==> config.mk <==
export PLATFORM = ihp-sg13g2
export DESIGN_NAME = pwm_capture
export DESIGN_NICKNAME = d
export VERILOG_FILES = /design/src/rtl/pwm_capture.sv
export SDC_FILE = /design/constraint.sdc
export NUM_CORES = 1
export LEC_CHECK = 0
export ABC_CLOCK_PERIOD_IN_PS = 1500
export BUFFER_PORTS_ARGS = -buffer_cell sg13g2_buf_4
export CAP_MARGIN = 20
export CORE_UTILIZATION = 42
export DETAILED_ROUTE_END_ITERATION = 10
export PLACE_DENSITY_LB_ADDON = 0.2
export SYNTH_ARGS = -nofsm -noshare
export SYNTH_HDL_FRONTEND = slang
export SYNTH_SLANG_ARGS = --single-unit
==> constraint.sdc <==
create_clock -name clk -period 1.5 [get_ports clk]
set_input_delay 0.15 -clock clk [delete_from_list [all_inputs] [get_ports clk]]
set_output_delay 0.15 -clock clk [all_outputs]
set_load 0.1 [all_outputs]
==> src/rtl/pwm_capture.sv <==
`default_nettype none
// ============================================================================
// Module   : pwm_capture
// Purpose  : Decimates a 1-bit PDM/PWM stream into PCM samples (ones count per
//            WIN-cycle window) and queues them in a show-ahead valid/ready FIFO.
// Options  : PWM_CAPTURE_SIGNED_EN - samples become (ones - WIN/2), sign-extended.
// Revision : 1.0 - initial release
// ============================================================================
module pwm_capture #(
    parameter int WIN   = 256,
    parameter int CW    = 9,
    parameter int DW    = 16,
    parameter int DEPTH = 8
) (
    input  logic                       clk,
    input  logic                       rstn,
    input  logic                       en,
    input  logic                       pdm_in,
    output logic [DW-1:0]              sample_o,
    output logic                       valid_o,
    input  logic                       ready_i,
    output logic                       overflow_o,
    output logic [$clog2(DEPTH):0]     level_o
);

    localparam int c_ww = $clog2(WIN);
    localparam int c_aw = $clog2(DEPTH);
    localparam int c_lw = c_aw + 1;

    localparam logic [1:0] c_st_idle   = 2'd0;
    localparam logic [1:0] c_st_settle = 2'd1;
    localparam logic [1:0] c_st_run    = 2'd2;

    logic              r_sync1;
    logic              r_sync2;
    logic [1:0]        r_state;
    logic [c_ww-1:0]   r_win_cnt;
    logic [CW-1:0]     r_ones;

    logic              w_win_end;
    logic              w_start;
    logic              w_push;
    logic [CW-1:0]     w_total;
    logic [DW-1:0]     w_sample;

    assign w_win_end = (r_win_cnt == c_ww'(WIN - 1));
    assign w_start   = (r_state == c_st_idle) && en;
    assign w_push    = (r_state == c_st_run) && en && w_win_end;
    // The bit seen on the closing cycle of the window is part of that window.
    assign w_total   = r_ones + CW'(r_sync2);

`ifdef PWM_CAPTURE_SIGNED_EN
    logic [CW-1:0] w_diff;
    assign w_diff   = w_total - CW'(WIN / 2);
    assign w_sample = DW'($signed(w_diff));
`else
    assign w_sample = DW'(w_total);
`endif

    always_ff @(posedge clk or negedge rstn) begin
        if (!rstn) begin
            r_sync1   <= 1'b0;
            r_sync2   <= 1'b0;
            r_state   <= c_st_idle;
            r_win_cnt <= '0;
            r_ones    <= '0;
        end else begin
            r_sync1 <= pdm_in;
            r_sync2 <= r_sync1;
            case (r_state)
                c_st_idle: begin
                    r_win_cnt <= '0;
                    r_ones    <= '0;
                    if (en) r_state <= c_st_settle;
                end
                c_st_settle: begin
                    if (!en) begin
                        r_state   <= c_st_idle;
                        r_win_cnt <= '0;
                    end else if (w_win_end) begin
                        r_state   <= c_st_run;
                        r_win_cnt <= '0;
                    end else begin
                        r_win_cnt <= r_win_cnt + c_ww'(1);
                    end
                    r_ones <= '0;
                end
                c_st_run: begin
                    if (!en) begin
                        r_state   <= c_st_idle;
                        r_win_cnt <= '0;
                        r_ones    <= '0;
                    end else if (w_win_end) begin
                        r_win_cnt <= '0;
                        r_ones    <= '0;
                    end else begin
                        r_win_cnt <= r_win_cnt + c_ww'(1);
                        r_ones    <= w_total;
                    end
                end
                default: begin
                    r_state   <= c_st_idle;
                    r_win_cnt <= '0;
                    r_ones    <= '0;
                end
            endcase
        end
    end

    logic [DW-1:0]     r_mem [DEPTH];
    logic [c_aw-1:0]   r_wr_ptr;
    logic [c_aw-1:0]   r_rd_ptr;
    logic [c_lw-1:0]   r_level;
    logic [DW-1:0]     r_sample;
    logic              r_valid;
    logic              r_overflow;

    logic              w_pop;
    logic              w_full;
    logic              w_wr;
    logic              w_drop;
    logic [c_aw-1:0]   w_rd_ptr_nxt;
    logic [c_lw-1:0]   w_held;

    assign w_pop        = r_valid & ready_i;
    assign w_full       = (r_level == c_lw'(DEPTH));
    assign w_wr         = w_push & (~w_full | w_pop);
    assign w_drop       = w_push & w_full & ~w_pop;
    assign w_rd_ptr_nxt = r_rd_ptr + c_aw'(w_pop);
    // Entries already in memory after this edge's pop; a push this edge
    // only becomes visible at the head one cycle later.
    assign w_held       = r_level - c_lw'(w_pop);

    always_ff @(posedge clk) begin
        if (w_wr) r_mem[r_wr_ptr] <= w_sample;
    end

    always_ff @(posedge clk or negedge rstn) begin
        if (!rstn) begin
            r_wr_ptr   <= '0;
            r_rd_ptr   <= '0;
            r_level    <= '0;
            r_sample   <= '0;
            r_valid    <= 1'b0;
            r_overflow <= 1'b0;
        end else begin
            r_wr_ptr <= r_wr_ptr + c_aw'(w_wr);
            r_rd_ptr <= w_rd_ptr_nxt;
            r_level  <= r_level + c_lw'(w_wr) - c_lw'(w_pop);
            r_valid  <= (w_held != '0);
            if (w_held != '0) r_sample <= r_mem[w_rd_ptr_nxt];
            if (w_start)     r_overflow <= 1'b0;
            else if (w_drop) r_overflow <= 1'b1;
        end
    end

    assign sample_o   = r_sample;
    assign valid_o    = r_valid;
    assign overflow_o = r_overflow;
    assign level_o    = r_level;

endmodule
`default_nettype wire
Yosys cells after proc, flatten, opt, wreduce, memory -nomap -nowiden
Memory sizes are Yosys's and may differ from the RTL's. A register that Yosys moved wholly into a read port is not among the register bits.
Index checks and enable logic that the tools add are counted.
W data, S select, Z words.
{"block": "word_totals", "register_bits": 49, "mem_bits_rw": 72, "in_bits": 5, "out_inout_bits": 22, "wordCells": 57, "mem_count": 1}
{"name": "r_mem", "depth": 8, "width": 9, "read_ports": 1, "rd_clocked_by_memory_dff": 1, "write_ports": 1, "line_no": "110", "rtl": "logic [DW-1:0] r_mem [DEPTH];"}
{"block": "classes", "addsub": 7, "n_eq_ne": 7, "mux": 15, "bitwise_logic": 7, "reduce_logical": 9}
{"op": "$mux W9", "n": 3}
{"op": "$mux W8", "n": 3}
{"op": "$add A9 B1 Y9", "n": 1}
{"op": "$add A8 B1 Y8 const B", "n": 1}
{"op": "$eq A8 B8 Y1 const B", "n": 1}
{"op": "$mux W2", "n": 4}
{"op": "$sub A4 B1 Y4", "n": 2}
{"op": "$add A3 B1 Y3", "n": 2}
{"op": "$pmux W2 S3", "n": 1}
{"op": "$add A4 B1 Y4", "n": 1}
{"op": "$and A1 B1 Y1", "n": 4}
{"op": "$eq A4 B4 Y1 const B", "n": 1}
{"op": "$mux W1", "n": 4}
{"op": "$ne A2 B2 Y1 const B", "n": 2}
{"op": "$reduce_bool A4 Y1", "n": 1}
{"op": "$logic_and A1 B1 Y1", "n": 3}
{"op": "$ne A3 B3 Y1 const B", "n": 1}
{"op": "$reduce_and A3 Y1", "n": 1}
{"op": "$eq A2 B1 Y1 const B", "n": 1}
{"op": "$eq A2 B2 Y1 const B", "n": 1}
{"op": "$logic_not A2 Y1", "n": 1}
{"op": "$not A1 Y1", "n": 2}
{"op": "$reduce_bool A2 Y1", "n": 1}
{"op": "$reduce_or A2 Y1", "n": 1}
{"op": "other kinds (2)", "n": 2}

Longest topological paths before layout
Gate-level depths: netlist (run 1).
{"block": "logic_depth", "word_depth": 7, "mapped_depth": 8, "mapped_depth_nobuf": 5}

Worst setup path before layout (run 1)
Ideal clock, no wire load.
{"block": "synth_timing", "path_kind": "reg2reg", "from": "register r_level[0], in the netlist level_o[0]", "to": "memory r_mem[4][4] in the netlist's numbering", "setup_ns": 0.123, "t_arrival_ns": 1.435, "t_required_ns": 1.377, "path_slack_ns": -0.058, "stages_incl_launch_ff": 9, "path_buffers": 3, "period_less_slack_ns": 1.558, "path_cell_list": "dfrbpq_1 buf_2 nor3_1 nand3_1 and2_1 buf_8 nand4_1 buf_4 mux2_1"}
{"block": "synth_between", "elab_chain_len": 6}
{"item": "start: declaration", "line_no": "113", "rtl": "logic [c_lw-1:0] r_level;"}
{"item": "start signal: assignment", "line_no": "149", "rtl": "r_level <= r_level + c_lw'(w_wr) - c_lw'(w_pop);"}
{"item": "$eq A4 B4 Y1", "line_no": "126", "rtl": "assign w_full = (r_level == c_lw'(DEPTH));"}
{"item": "$not A1 Y1", "line_no": "127", "rtl": "assign w_wr = w_push & (~w_full | w_pop);"}
{"item": "$or A1 B1 Y1", "line_no": "127"}
{"item": "$and A1 B1 Y1", "line_no": "127"}
{"item": "$mux W1", "line_no": "135", "rtl": "if (w_wr) r_mem[r_wr_ptr] <= w_sample;"}
{"item": "$mux W1 (implied by the code)", "line_no": "135"}
{"item": "end: declaration", "line_no": "110"}
Every way passes these cells.

Worst setup path in the final report (run 1)
{"block": "layout_timing", "from": "register r_win_cnt[6]", "to": "memory r_mem[1][4] in the netlist's numbering"}
{"block": "layout_between", "elab_chain_len": 5}
{"item": "start: declaration", "line_no": "37", "rtl": "logic [c_ww-1:0] r_win_cnt;"}
{"item": "start signal: assignment", "line_no": "84", "rtl": "r_win_cnt <= r_win_cnt + c_ww'(1);"}
{"item": "start signal: assignment", "line_no": "97", "rtl": "r_win_cnt <= r_win_cnt + c_ww'(1);"}
{"item": "$eq A8 B8 Y1", "line_no": "46", "rtl": "assign w_win_end = (r_win_cnt == c_ww'(WIN - 1));"}
{"item": "$logic_and A1 B1 Y1", "line_no": "48", "rtl": "assign w_push = (r_state == c_st_run) && en && w_win_end;"}
{"item": "$and A1 B1 Y1", "line_no": "127"}
{"item": "$mux W1", "line_no": "135"}
{"item": "$mux W1 (implied by the code)", "line_no": "135"}
Every way passes these cells.

==> results of run 1 <==
cell families after synthesis:
group | count (synthesis)
muxes | 81
DFF | 114
xor gates and xnor gates | 25
and+or+nand+nor | 178
other | 2
AOI/OAI and AO/OA | 74
buffers and inverters | 52
how the worst min path moves through the flow:
| stage | from | to | slack (ns) | depth (start not counted) |
|---|---|---|---|---|
| floorplan | pdm_in | r_sync1 | 0.18 | 0 |
| finish | ready_i | level_o[0] | 0.16 | 5 |
| detailed placement | r_sync1 | r_sync2 | 0.18 | 0 |
| global placement | r_sync1 | r_sync2 | 0.19 | 0 |
| CTS | ready_i | level_o[0] | 0.14 | 5 |
| global route | ready_i | level_o[0] | 0.16 | 5 |
power groups by stage:
stage,sequential [uW],combinational [uW],clock (uW)
6_report,4120,95.6,4420
5_1_grt,4120,105,4640
4_1_cts,4120,92.8,4470
3_5_place_dp,4150,87.8,0
3_3_place_gp,4150,87.1,0
2_1_floorplan,4150,63.6,0
worst max-delay path, cell delays in order, from the launching register on:
cell	delay, ns
dfrbpq_1	0.21
nand4_1	0.17
nor3_2	0.16
nand2_2	0.13
nor4_2	0.14
buf_1	0.22
mux2_1	0.20
routing by layer:
layer | wire length (um) | vias up | global-route usage
Metal4 | 188 | 0 | 0.000733
Metal1 | - | 2199 | -
Metal3 | 7970 | 33 | 0.111
Metal5 | 0 | - | 0
Metal2 | 8980 | 1820 | 0.155
final cells by class:
cell class | count | area (um2)
fill | 1257 | 10600
sequential | 114 | 5590
multi-input combinational | 358 | 4180
clock buffer | 49 | 1500
timing repair buffer | 97 | 965
tie | 79 | 573
clock inverter | 14 | 76.2
inverter | 10 | 54.4
synthesized netlist by cell type, types with 2 or more instances:
master	n	area, um2
nor2b_1	39	354
nor4_1	3	32.7
nand2b_1	19	172
buf_1	30	218
buf_4	5	72.6
mux2_1	81	1470
nor3_1	11	99.8
xor2_1	7	102
and2_1	3	27.2
dfrbpq_1	114	5580
buf_2	6	54.4
inv_1	10	54.4
nor4_2	2	43.5
nand3b_1	11	140
a21oi_1	51	463
nand2_1	38	276
a22oi_1	10	108
or3_1	10	127
o21ai_1	13	118
nand4_1	9	98.0
nand3_1	13	118
xnor2_1	18	261
nor2_1	15	109
and3_1	2	25.4
through the flow:
step                power, uW  worst slack [ns]
floorplan                4210            0.0454
global placement         4240            0.0534
detailed placement       4240            0.0257
CTS                      8680            0.0135
global route             8860           0.00225
finish                   8640             0.132
state kept, by name (all words and copies together) (netlist names):
signal      flops
valid_o         1
level_o         4
r_win_cnt       8
sample_o        9
r_wr_ptr        3
r_sync1         1
r_sync2         1
r_state         2
r_mem          72
r_ones          9
overflow_o      1
r_rd_ptr        3
what timing repair did:
item	CTS	global route
hold endpoints to repair	3	0
gates resized for setup	0	4
setup buffers	0	4
setup endpoints to repair	0	40
hold buffers	3	0
==> metrics, run 1 <==
Routed Antenna Nets 0; Reg clk slew, reported paths 0.02 ns; CTS H-tree lvls 5; sequential share of the synthesized area 0.547; Layout area overhead 26.9%; DR vias 4052; main flop type after synthesis dfrbpq_1; r2r worst-path depth 6; setup clock skew after layout 0.00992 ns; Psw 1320 uW; CP Class reg -> reg; largest net degree at the start of global routing 17; violated checks max-fanout violations; switching part of the total 0.153; Worst-Margin Slew 0.354 ns; Final HPWL DP 12.7 mm; vias per cell 5.62; unrepaired setup endpoints after global routing false; clock sink total 114; area of the mapped netlist 10200 um2; Reg2Reg Setup Slack 0.13 ns; Comb pwr share 0.011; synthesized flop and latch total 114; Tcrit/Tclk final 0.912; first-pass detailed-route iteration total 4; Die ar. 36400 um2; CTS tree built; setup TNS 0 ns; register share of total power 0.477; final core occ 0.550; largest family of logic cells by synthesized area simple AND/OR/NAND/NOR gates; Die H 191 um; placed cell count 651; Cell variety after synth 30; slew margin rel. 0.859; commonest non-fill, non-tap cell in the layout dfrbpq_1; min cycle time layout 1.37 ns; cell count after synthesis 526; tap cells 0; Fin. Hold Viols 0; post-synthesis compound-gate area fraction 0.0675; initial antenna violation count 0; Worst Path Arrival 1.60 ns; mux contribution to synthesized area 0.144; pwr dens 667 nW/um2; syn avg cell area 19.4 um2; max cap viols 0; worst hold path type in -> reg; Setup crit end r_mem[1][4]; critical path launch point r_win_cnt[6]; CP Launch Type flop; fmax 731 MHz; GP Congestion 0.442; Ys Warns 1; Final Setup Violations 0; Clock Latency Late Sink 0.37 ns; wire per inst 23.8 um; final WL 17.1 mm; All-Layer GR Usage 0.0657; # diodes 0; peak supply drop 9.08 mV; worst reg2reg startpoint r_win_cnt[6]; Starting DRT DRC Count 204; reg2reg end r_mem[1][4]; number of global-route vias before repair 4400; nets 714; die width 191 um; clk buf depth 3; most frequent cells in the layout dfrbpq_1, mux2_1, tiehi, buf_1, a21oi_1; global-route wire length before repair 27.8 mm; share of cells above drive strength 1 0.130; post-route cell area 12900 um2; CP Max Fanout 6; Clock Power Share 0.512; CP endpoint kind flop; Initial Util 0.434; Remaining DRCs 0; core region area 23500 um2; Placed Area 11300 um2; grt ovf 0; cts bufs inserted 49; Final Max Tran Viols 0; xor/xnor cell area share of the yosys netlist 0.0356; Site Rows 40; Finished Layout Cells 721; P_int 7310 uW; Critical Path RT 1.74 ns; outcome finished with violations; Hold WS 0.159 ns; # port buffers 19; Pleak 0.750 uW; max-fanout violation count 1; Simple-Gate Fraction of Synth Area 0.163; clock root cell buf_8; Top-Level Pins 27
No activity file was read; power rests on OpenSTA's default activity.
==> inputs of run 2 (changes only) <==
- ABC_AREA: default -> 1
- GPL_TIMING_DRIVEN: default -> 0
- SETUP_SLACK_MARGIN: default -> 0.4
==> run 2 against run 1 <==
  * The run ends with max-fanout violations, negative setup slack unresolved
  * Cell area rose by 19%
  * Core utilization rose by 12 points
  * Synthesized cell count rose by 17%
  * Highest routed layer unchanged
==> metrics, run 2 <==
# port buffers 19 (unchanged); syn avg cell area 15.9 um2 (-18%); DR vias 5139 (+27%); synthesized flop and latch total 114 (unchanged); final worst slack -0.427 ns (-0.559 ns); area of the mapped netlist 9820 um2 (-3.7%); Worst-Margin Slew 0.417 ns (+0.0637 ns); Ys Warns 1 (unchanged); slew margin rel. 0.834 (-0.0254); CTS tree built; Largest register FFs 72 (unchanged); setup TNS -18.69 ns (-18.69 ns); Die H 188 um (-1.5%); wire per inst 25.3 um (+6.2%); top cells by count, synth dfrbpq_1, nand2_1, inv_1; die width 188 um (-1.5%); Metal3 wire length 9.64 mm (+21%); cell count after synthesis 616 (+17%); WP buf/inv 9 (+8); Top-Level Pins 27 (unchanged); core region area 23100 um2 (-1.9%); min-delay src en; vias per cell 5.57 (-0.82%); number of global-route vias before repair 5124 (+16%); Fin. Hold Viols 0 (unchanged); sequential share of the synthesized area 0.569 (+0.0212); Cell variety after synth 27 (-10%); final WL 23.3 mm (+36%); Reg2Reg Setup Slack -0.43 ns (-0.56 ns); Die ar. 35300 um2 (-3.1%); cts bufs inserted 49 (unchanged); Final Setup Violations 92 (+92); main flop type after synthesis dfrbpq_1; CP Class reg -> reg; Critical Path RT 1.75 ns (about the same); clock sink total 114 (unchanged); top cell type's share of synthesized area 0.569 (+0.0212); Initial Util 0.426 (-0.00832); clock root cell buf_8; max-fanout violation count 1 (unchanged); first-pass detailed-route iteration total 4 (unchanged); global-route wire length before repair 35.0 mm (+26%); outcome finished with violations; slowest cell delay on critical path 0.19 ns (-0.03 ns); Starting DRT DRC Count 318 (+56%); nets 915 (+28%); peak supply drop 8.99 mV (-1.0%); min cycle time layout 1.93 ns (+0.559 ns); Site Rows 40 (unchanged); Placed Area 11300 um2 (about the same); top post-synthesis cells by area dfrbpq_1, o21ai_1, nand2_1; pwr dens 840 nW/um2 (+26%); unrepaired setup endpoints after global routing true; Layout area overhead 56.6%; reg2reg end level_o[2]; CP endpoint kind flop; critical path's slowest cell nand4_1; cell taking the most area after synthesis dfrbpq_1; wl on Metal2 12.3 mm (+37%); Pleak 0.649 uW (-14%); setup clock skew after layout 0.0126 ns (+0.00267 ns); critical path depth in cells 19 (+13); Reg clk slew, reported paths 0.02 ns (about the same); Cell Chain, Critical Path nand2_2 -> nor3_2 -> nand4_1 -> buf_1 -> buf_1 -> buf_2 -> buf_2 -> buf_2 -> buf_1 -> buf_2 -> buf_8 -> nor2_2 -> nand2_2 -> nand2b_2 -> xnor2_1 -> buf_1 -> nand2_1 -> nand2_1 -> xnor2_1; initial antenna violation count 0 (unchanged); max cap viols 0 (unchanged); Final HPWL DP 14.3 mm (+13%); r2r worst-path depth 19 (+13); post-route cell area 15400 um2 (+19%); Final Max Tran Viols 0 (unchanged); hold depth 4 (-1); hold-critical path endpoint r_state[1]; clk buf depth 3 (unchanged); Metal4 wire len 1.32 mm (+600%); CP Launch Type flop; grt ovf 0 (unchanged); most common cell in the netlist dfrbpq_1; All-Layer GR Usage 0.0867 (+0.0210); share of cells above drive strength 1 0.308 (+0.178); # diodes 0 (unchanged); Clock Latency Late Sink 0.37 ns (about the same); Tcrit/Tclk final 1.28 (+0.373); largest net degree at the start of global routing 17 (unchanged); Worst Path Arrival 2.17 ns (+0.57 ns); CP Max Fanout 3 (-3); CTS H-tree lvls 5 (unchanged); Remaining DRCs 0 (unchanged); largest reg by FF count r_mem; GP Congestion 0.491 (+11%); CP delay by family, top buffers and inverters; most frequent cells in the layout dfrbpq_1, buf_1, inv_1, o21ai_1, tiehi; worst hold path type in -> reg; Routed Antenna Nets 0 (unchanged); fmax 519 MHz (-29%); worst reg2reg startpoint r_win_cnt[1]; commonest non-fill, non-tap cell in the layout dfrbpq_1; tap cells 0 (unchanged); violated checks max-fanout violations, negative setup slack
[run 2: tightest hold or removal path, cell delays in order]
cell and delay, ns:
buf_4 0.06, inv_1 0.04, nor3_2 0.06, a21o_1 0.09
[run 2: worst max path at each step]
| stage | from | slack, ns | to |
|---|---|---|---|
| 2_1_floorplan | r_win_cnt[1] | 0.05 | r_mem[5][6] |
| 3_3_place_gp | r_win_cnt[1] | -0.36 | r_mem[0][8] |
| 3_5_place_dp | r_win_cnt[1] | -0.73 | r_mem[0][8] |
| 4_1_cts | r_win_cnt[0] | -0.22 | r_mem[0][8] |
| 5_1_grt | r_win_cnt[1] | -0.52 | level_o[3] |
| 6_report | r_win_cnt[1] | -0.43 | level_o[2] |
[run 2: final cells by class]
| cell class | count | area [um2] |
|---|---|---|
| clock inverter | 14 | 76.2 |
| sequential | 114 | 5600 |
| buffer | 38 | 784 |
| tie | 79 | 573 |
| fill | 1022 | 7700 |
| inverter | 83 | 479 |
| clock buffer | 49 | 1500 |
| multi-input combinational | 379 | 3770 |
| timing repair buffer | 166 | 2590 |
[run 2: metrics by stage]
step	hold slack (ns)	cells	total power (uW)	setup slack, ns	utilization
floorplan	0.182	693	6620	0.0511	-
global placement	0.185	712	7340	-0.365	0.476
detailed placement	0.186	751	7500	-0.735	0.489
CTS	0.0363	900	12700	-0.218	0.643
global route	0.0354	922	13400	-0.521	0.666
finish	0.0606	922	12900	-0.427	0.666
[run 2: kinds of logic after synthesis]
| kind of cell | Yosys count | share of synthesized area |
|---|---|---|
| DFF | 114 | 0.569 |
| AOI/OAI and AO/OA | 121 | 0.113 |
| and+or+nand+nor | 239 | 0.200 |
| muxes | 2 | 0.00369 |
| xor gates and xnor gates | 17 | 0.0251 |
| buffers and inverters | 121 | 0.0883 |
| other | 2 | 0.00148 |
[run 2: repair_timing]
action / CTS / global route
gates resized for setup: 178 / 67
hold buffers: 2 / 0
setup buffers: 84 / 22
endpoints found under the setup margin: 99 / 106
pin swaps: 46 / 47
hold endpoints to repair: 2 / 0
[run 2: power by group]
group	internal (uW)	total [uW]	switching [uW]
Combinational	1750	3980	2240
Clock	3180	4460	1270
Sequential	4380	4490	104
[run 2: layer usage]
layer / vias to the layer above / track usage / share of wire
Metal1: 2597 / - / -
Metal2: 2350 / 0.227 / 0.53
Metal3: 192 / 0.130 / 0.41
Metal4: 0 / 0.00176 / 0.057
Metal5: - / 0 / 0
==> inputs of run 3 (changes only) <==
- ABC_CLOCK_PERIOD_IN_PS: 1500 -> 1600
- clock period: 1.5 -> 1.6 ns (I/O delays scaled with it)
==> run 3 against run 2 <==
  * The run still ends with max-fanout violations, negative setup slack unresolved
  * First-iteration DRC count fell by 1.9%
  * Critical path depth rose by 4
  * Core utilization rose by 0.57 points
  * Sequential share of layout area fell by 0.31 points
  * Global-route usage rose by 0.12 points
  * Via count rose by 1.5%
  * Critical endpoint is now r_win_cnt[3]
  * Largest power group unchanged
==> metrics, run 3 (synthesized netlist as in run 2, its figures left out) <==
largest reg by FF count r_mem; DR vias 5214 (+1.5%); Pleak 0.645 uW (-0.61%); violated checks max-fanout violations, negative setup slack; Final Max Tran Viols 0 (unchanged); Worst-Margin Slew 0.422 ns (+0.00470 ns); final WL 23.6 mm (+1.5%); Fin. Hold Viols 0 (unchanged); Final Setup Violations 66 (-28%); peak supply drop 13.0 mV (+45%); critical path's slowest cell dfrbpq_2; GP Congestion 0.493 (+0.49%); most used cell, CP buf_1; Cell Chain, Critical Path nand2_2 -> buf_1 -> buf_1 -> buf_1 -> buf_1 -> buf_1 -> buf_1 -> buf_1 -> buf_1 -> buf_1 -> buf_1 -> buf_1 -> buf_1 -> buf_1 -> buf_1 -> buf_1 -> buf_1 -> buf_1 -> buf_1 -> buf_2 -> nor2_2 -> nor2_2 -> nor3_2; CP delay by family, top buffers and inverters; # diodes 0 (unchanged); Reg clk slew, reported paths 0.02 ns (about the same); Top-Level Pins 27 (unchanged); slowest cell delay on critical path 0.18 ns (about the same); final worst slack -0.239 ns (+0.188 ns); CP Class reg -> reg; most frequent cells in the layout dfrbpq_1, buf_1, inv_1, o21ai_1, tiehi; All-Layer GR Usage 0.0879 (+0.00123); CP endpoint kind flop; clock root cell buf_8; Largest register FFs 72 (unchanged); post-route cell area 15500 um2 (+0.86%); setup clock skew after layout 0.0160 ns (+0.00343 ns); Starting DRT DRC Count 312 (-1.9%); # port buffers 19 (unchanged); die width 188 um (unchanged); CP Max Fanout 2 (-1); unrepaired setup endpoints after global routing true; first-pass detailed-route iteration total 5 (+1); global-route wire length before repair 35.4 mm (+1.4%); Layout area overhead 58.0%; Tcrit/Tclk final 1.15 (-0.135); WP buf/inv 19 (+10); Placed Area 11300 um2 (about the same); worst hold path type in -> reg; Initial Util 0.426 (unchanged); number of global-route vias before repair 5250 (+2.5%); Remaining DRCs 0 (unchanged); commonest non-fill, non-tap cell in the layout dfrbpq_1; clock sink total 114 (unchanged); share of cells above drive strength 1 0.322 (+0.0142); vias per cell 5.58 (+0.16%); Critical Path RT 1.83 ns (+0.08 ns); grt ovf 0 (unchanged); nets 927 (+1.3%); core region area 23100 um2 (unchanged); clk buf depth 3 (unchanged); Final HPWL DP 14.2 mm (-0.92%); outcome finished with violations; Routed Antenna Nets 0 (unchanged); slew margin rel. 0.832 (-0.00187); fmax 544 MHz (+4.8%); max-fanout violation count 1 (unchanged); min cycle time layout 1.84 ns (-0.0881 ns); wire per inst 25.3 um (+0.17%); pre-CTS WS -0.579 ns (+0.156 ns); Die ar. 35300 um2 (unchanged); max cap viols 0 (unchanged); cts bufs inserted 49 (unchanged); CTS tree built; pwr dens 769 nW/um2 (-8.4%); largest net degree at the start of global routing 17 (unchanged); CP Launch Type flop; Clock Latency Late Sink 0.37 ns (about the same); tap cells 0 (unchanged); Site Rows 40 (unchanged); Die H 188 um (unchanged); initial antenna violation count 0 (unchanged); Worst Path Arrival 2.07 ns (-0.10 ns); CTS H-tree lvls 5 (unchanged)
## run 3: cell count changes in the layout (fill, tap and decap cells not counted)
cell and change:
nor2_1 -11, buf_2 +9, a21oi_2 -3, inv_16 +1, buf_16 -1, nor2_2 +11
buf_8 +1, inv_8 -1, a21oi_1 +3, buf_4 +3, nand2_1 +3, nand2_2 -3
## run 3: repair_timing
item	CTS	global route
hold endpoints to repair	2	0
setup endpoints to repair	97	103
hold buffers	2	0
setup buffers	104	14
gates resized for setup	184	69
pin swaps	52	32
## run 3: worst register-to-register path, delay by kind of cell (launching register included)
family | cells | stage delay, ns
buffers and inverters | 19 | 1.27
DFF | 1 | 0.18
and+or+nand+nor | 4 | 0.26
## run 3: path summary, 6_finish.rpt
kind / cells past startpoint / slack (ns) / to / from
setup / recovery: 23 / -0.24 / r_win_cnt[3] / r_win_cnt[1]
setup reg to reg: 23 / -0.24 / r_win_cnt[3] / r_win_cnt[1]
min in group asynchronous: 2 / 0.18 / level_o[3] / rstn
hold reg to reg: 0 / 0.19 / r_sync2 / r_sync1
max in group asynchronous: 4 / 0.83 / sample_o[3] / rstn
hold / removal: 4 / 0.04 / overflow_o / en
## run 3: final cells by class
class / instances / area, um2
buffer: 38 / 784
clock buffer: 49 / 1500
clock inverter: 14 / 76.2
fill: 991 / 7570
inverter: 83 / 495
multi-input combinational: 379 / 3780
sequential: 114 / 5600
tie: 79 / 573
timing repair buffer: 178 / 2700
## run 3: report_power, final
group / total [uW] / internal [uW] / switching, uW
Combinational: 3570 / 1530 / 2040
Clock: 4150 / 2980 / 1170
Sequential: 4210 / 4110 / 102
Total: 11900 / 8630 / 3310
## run 3: metrics by stage
| stage | instances | power (uW) | hold WS [ns] | setup TNS, ns | util |
|---|---|---|---|---|---|
| floorplan | 693 | 6200 | 0.184 | 0 | - |
| global placement | 712 | 6870 | 0.185 | -6.93 | 0.476 |
| detailed placement | 751 | 7020 | 0.186 | -31.34 | 0.488 |
| CTS | 920 | 11800 | 0.0356 | -0.613 | 0.651 |
| global route | 934 | 12400 | 0.0162 | -14.98 | 0.672 |
| finish | 934 | 11900 | 0.0414 | -4.51 | 0.672 |
## run 3: routing by layer
metal | track usage | wire, um | vias to the layer above
Metal2 | 0.224 | 12500 | 2425
Metal1 | - | - | 2620
Metal3 | 0.131 | 9820 | 169
Metal5 | 0 | 0 | -
Metal4 | 0.00779 | 1330 | 0
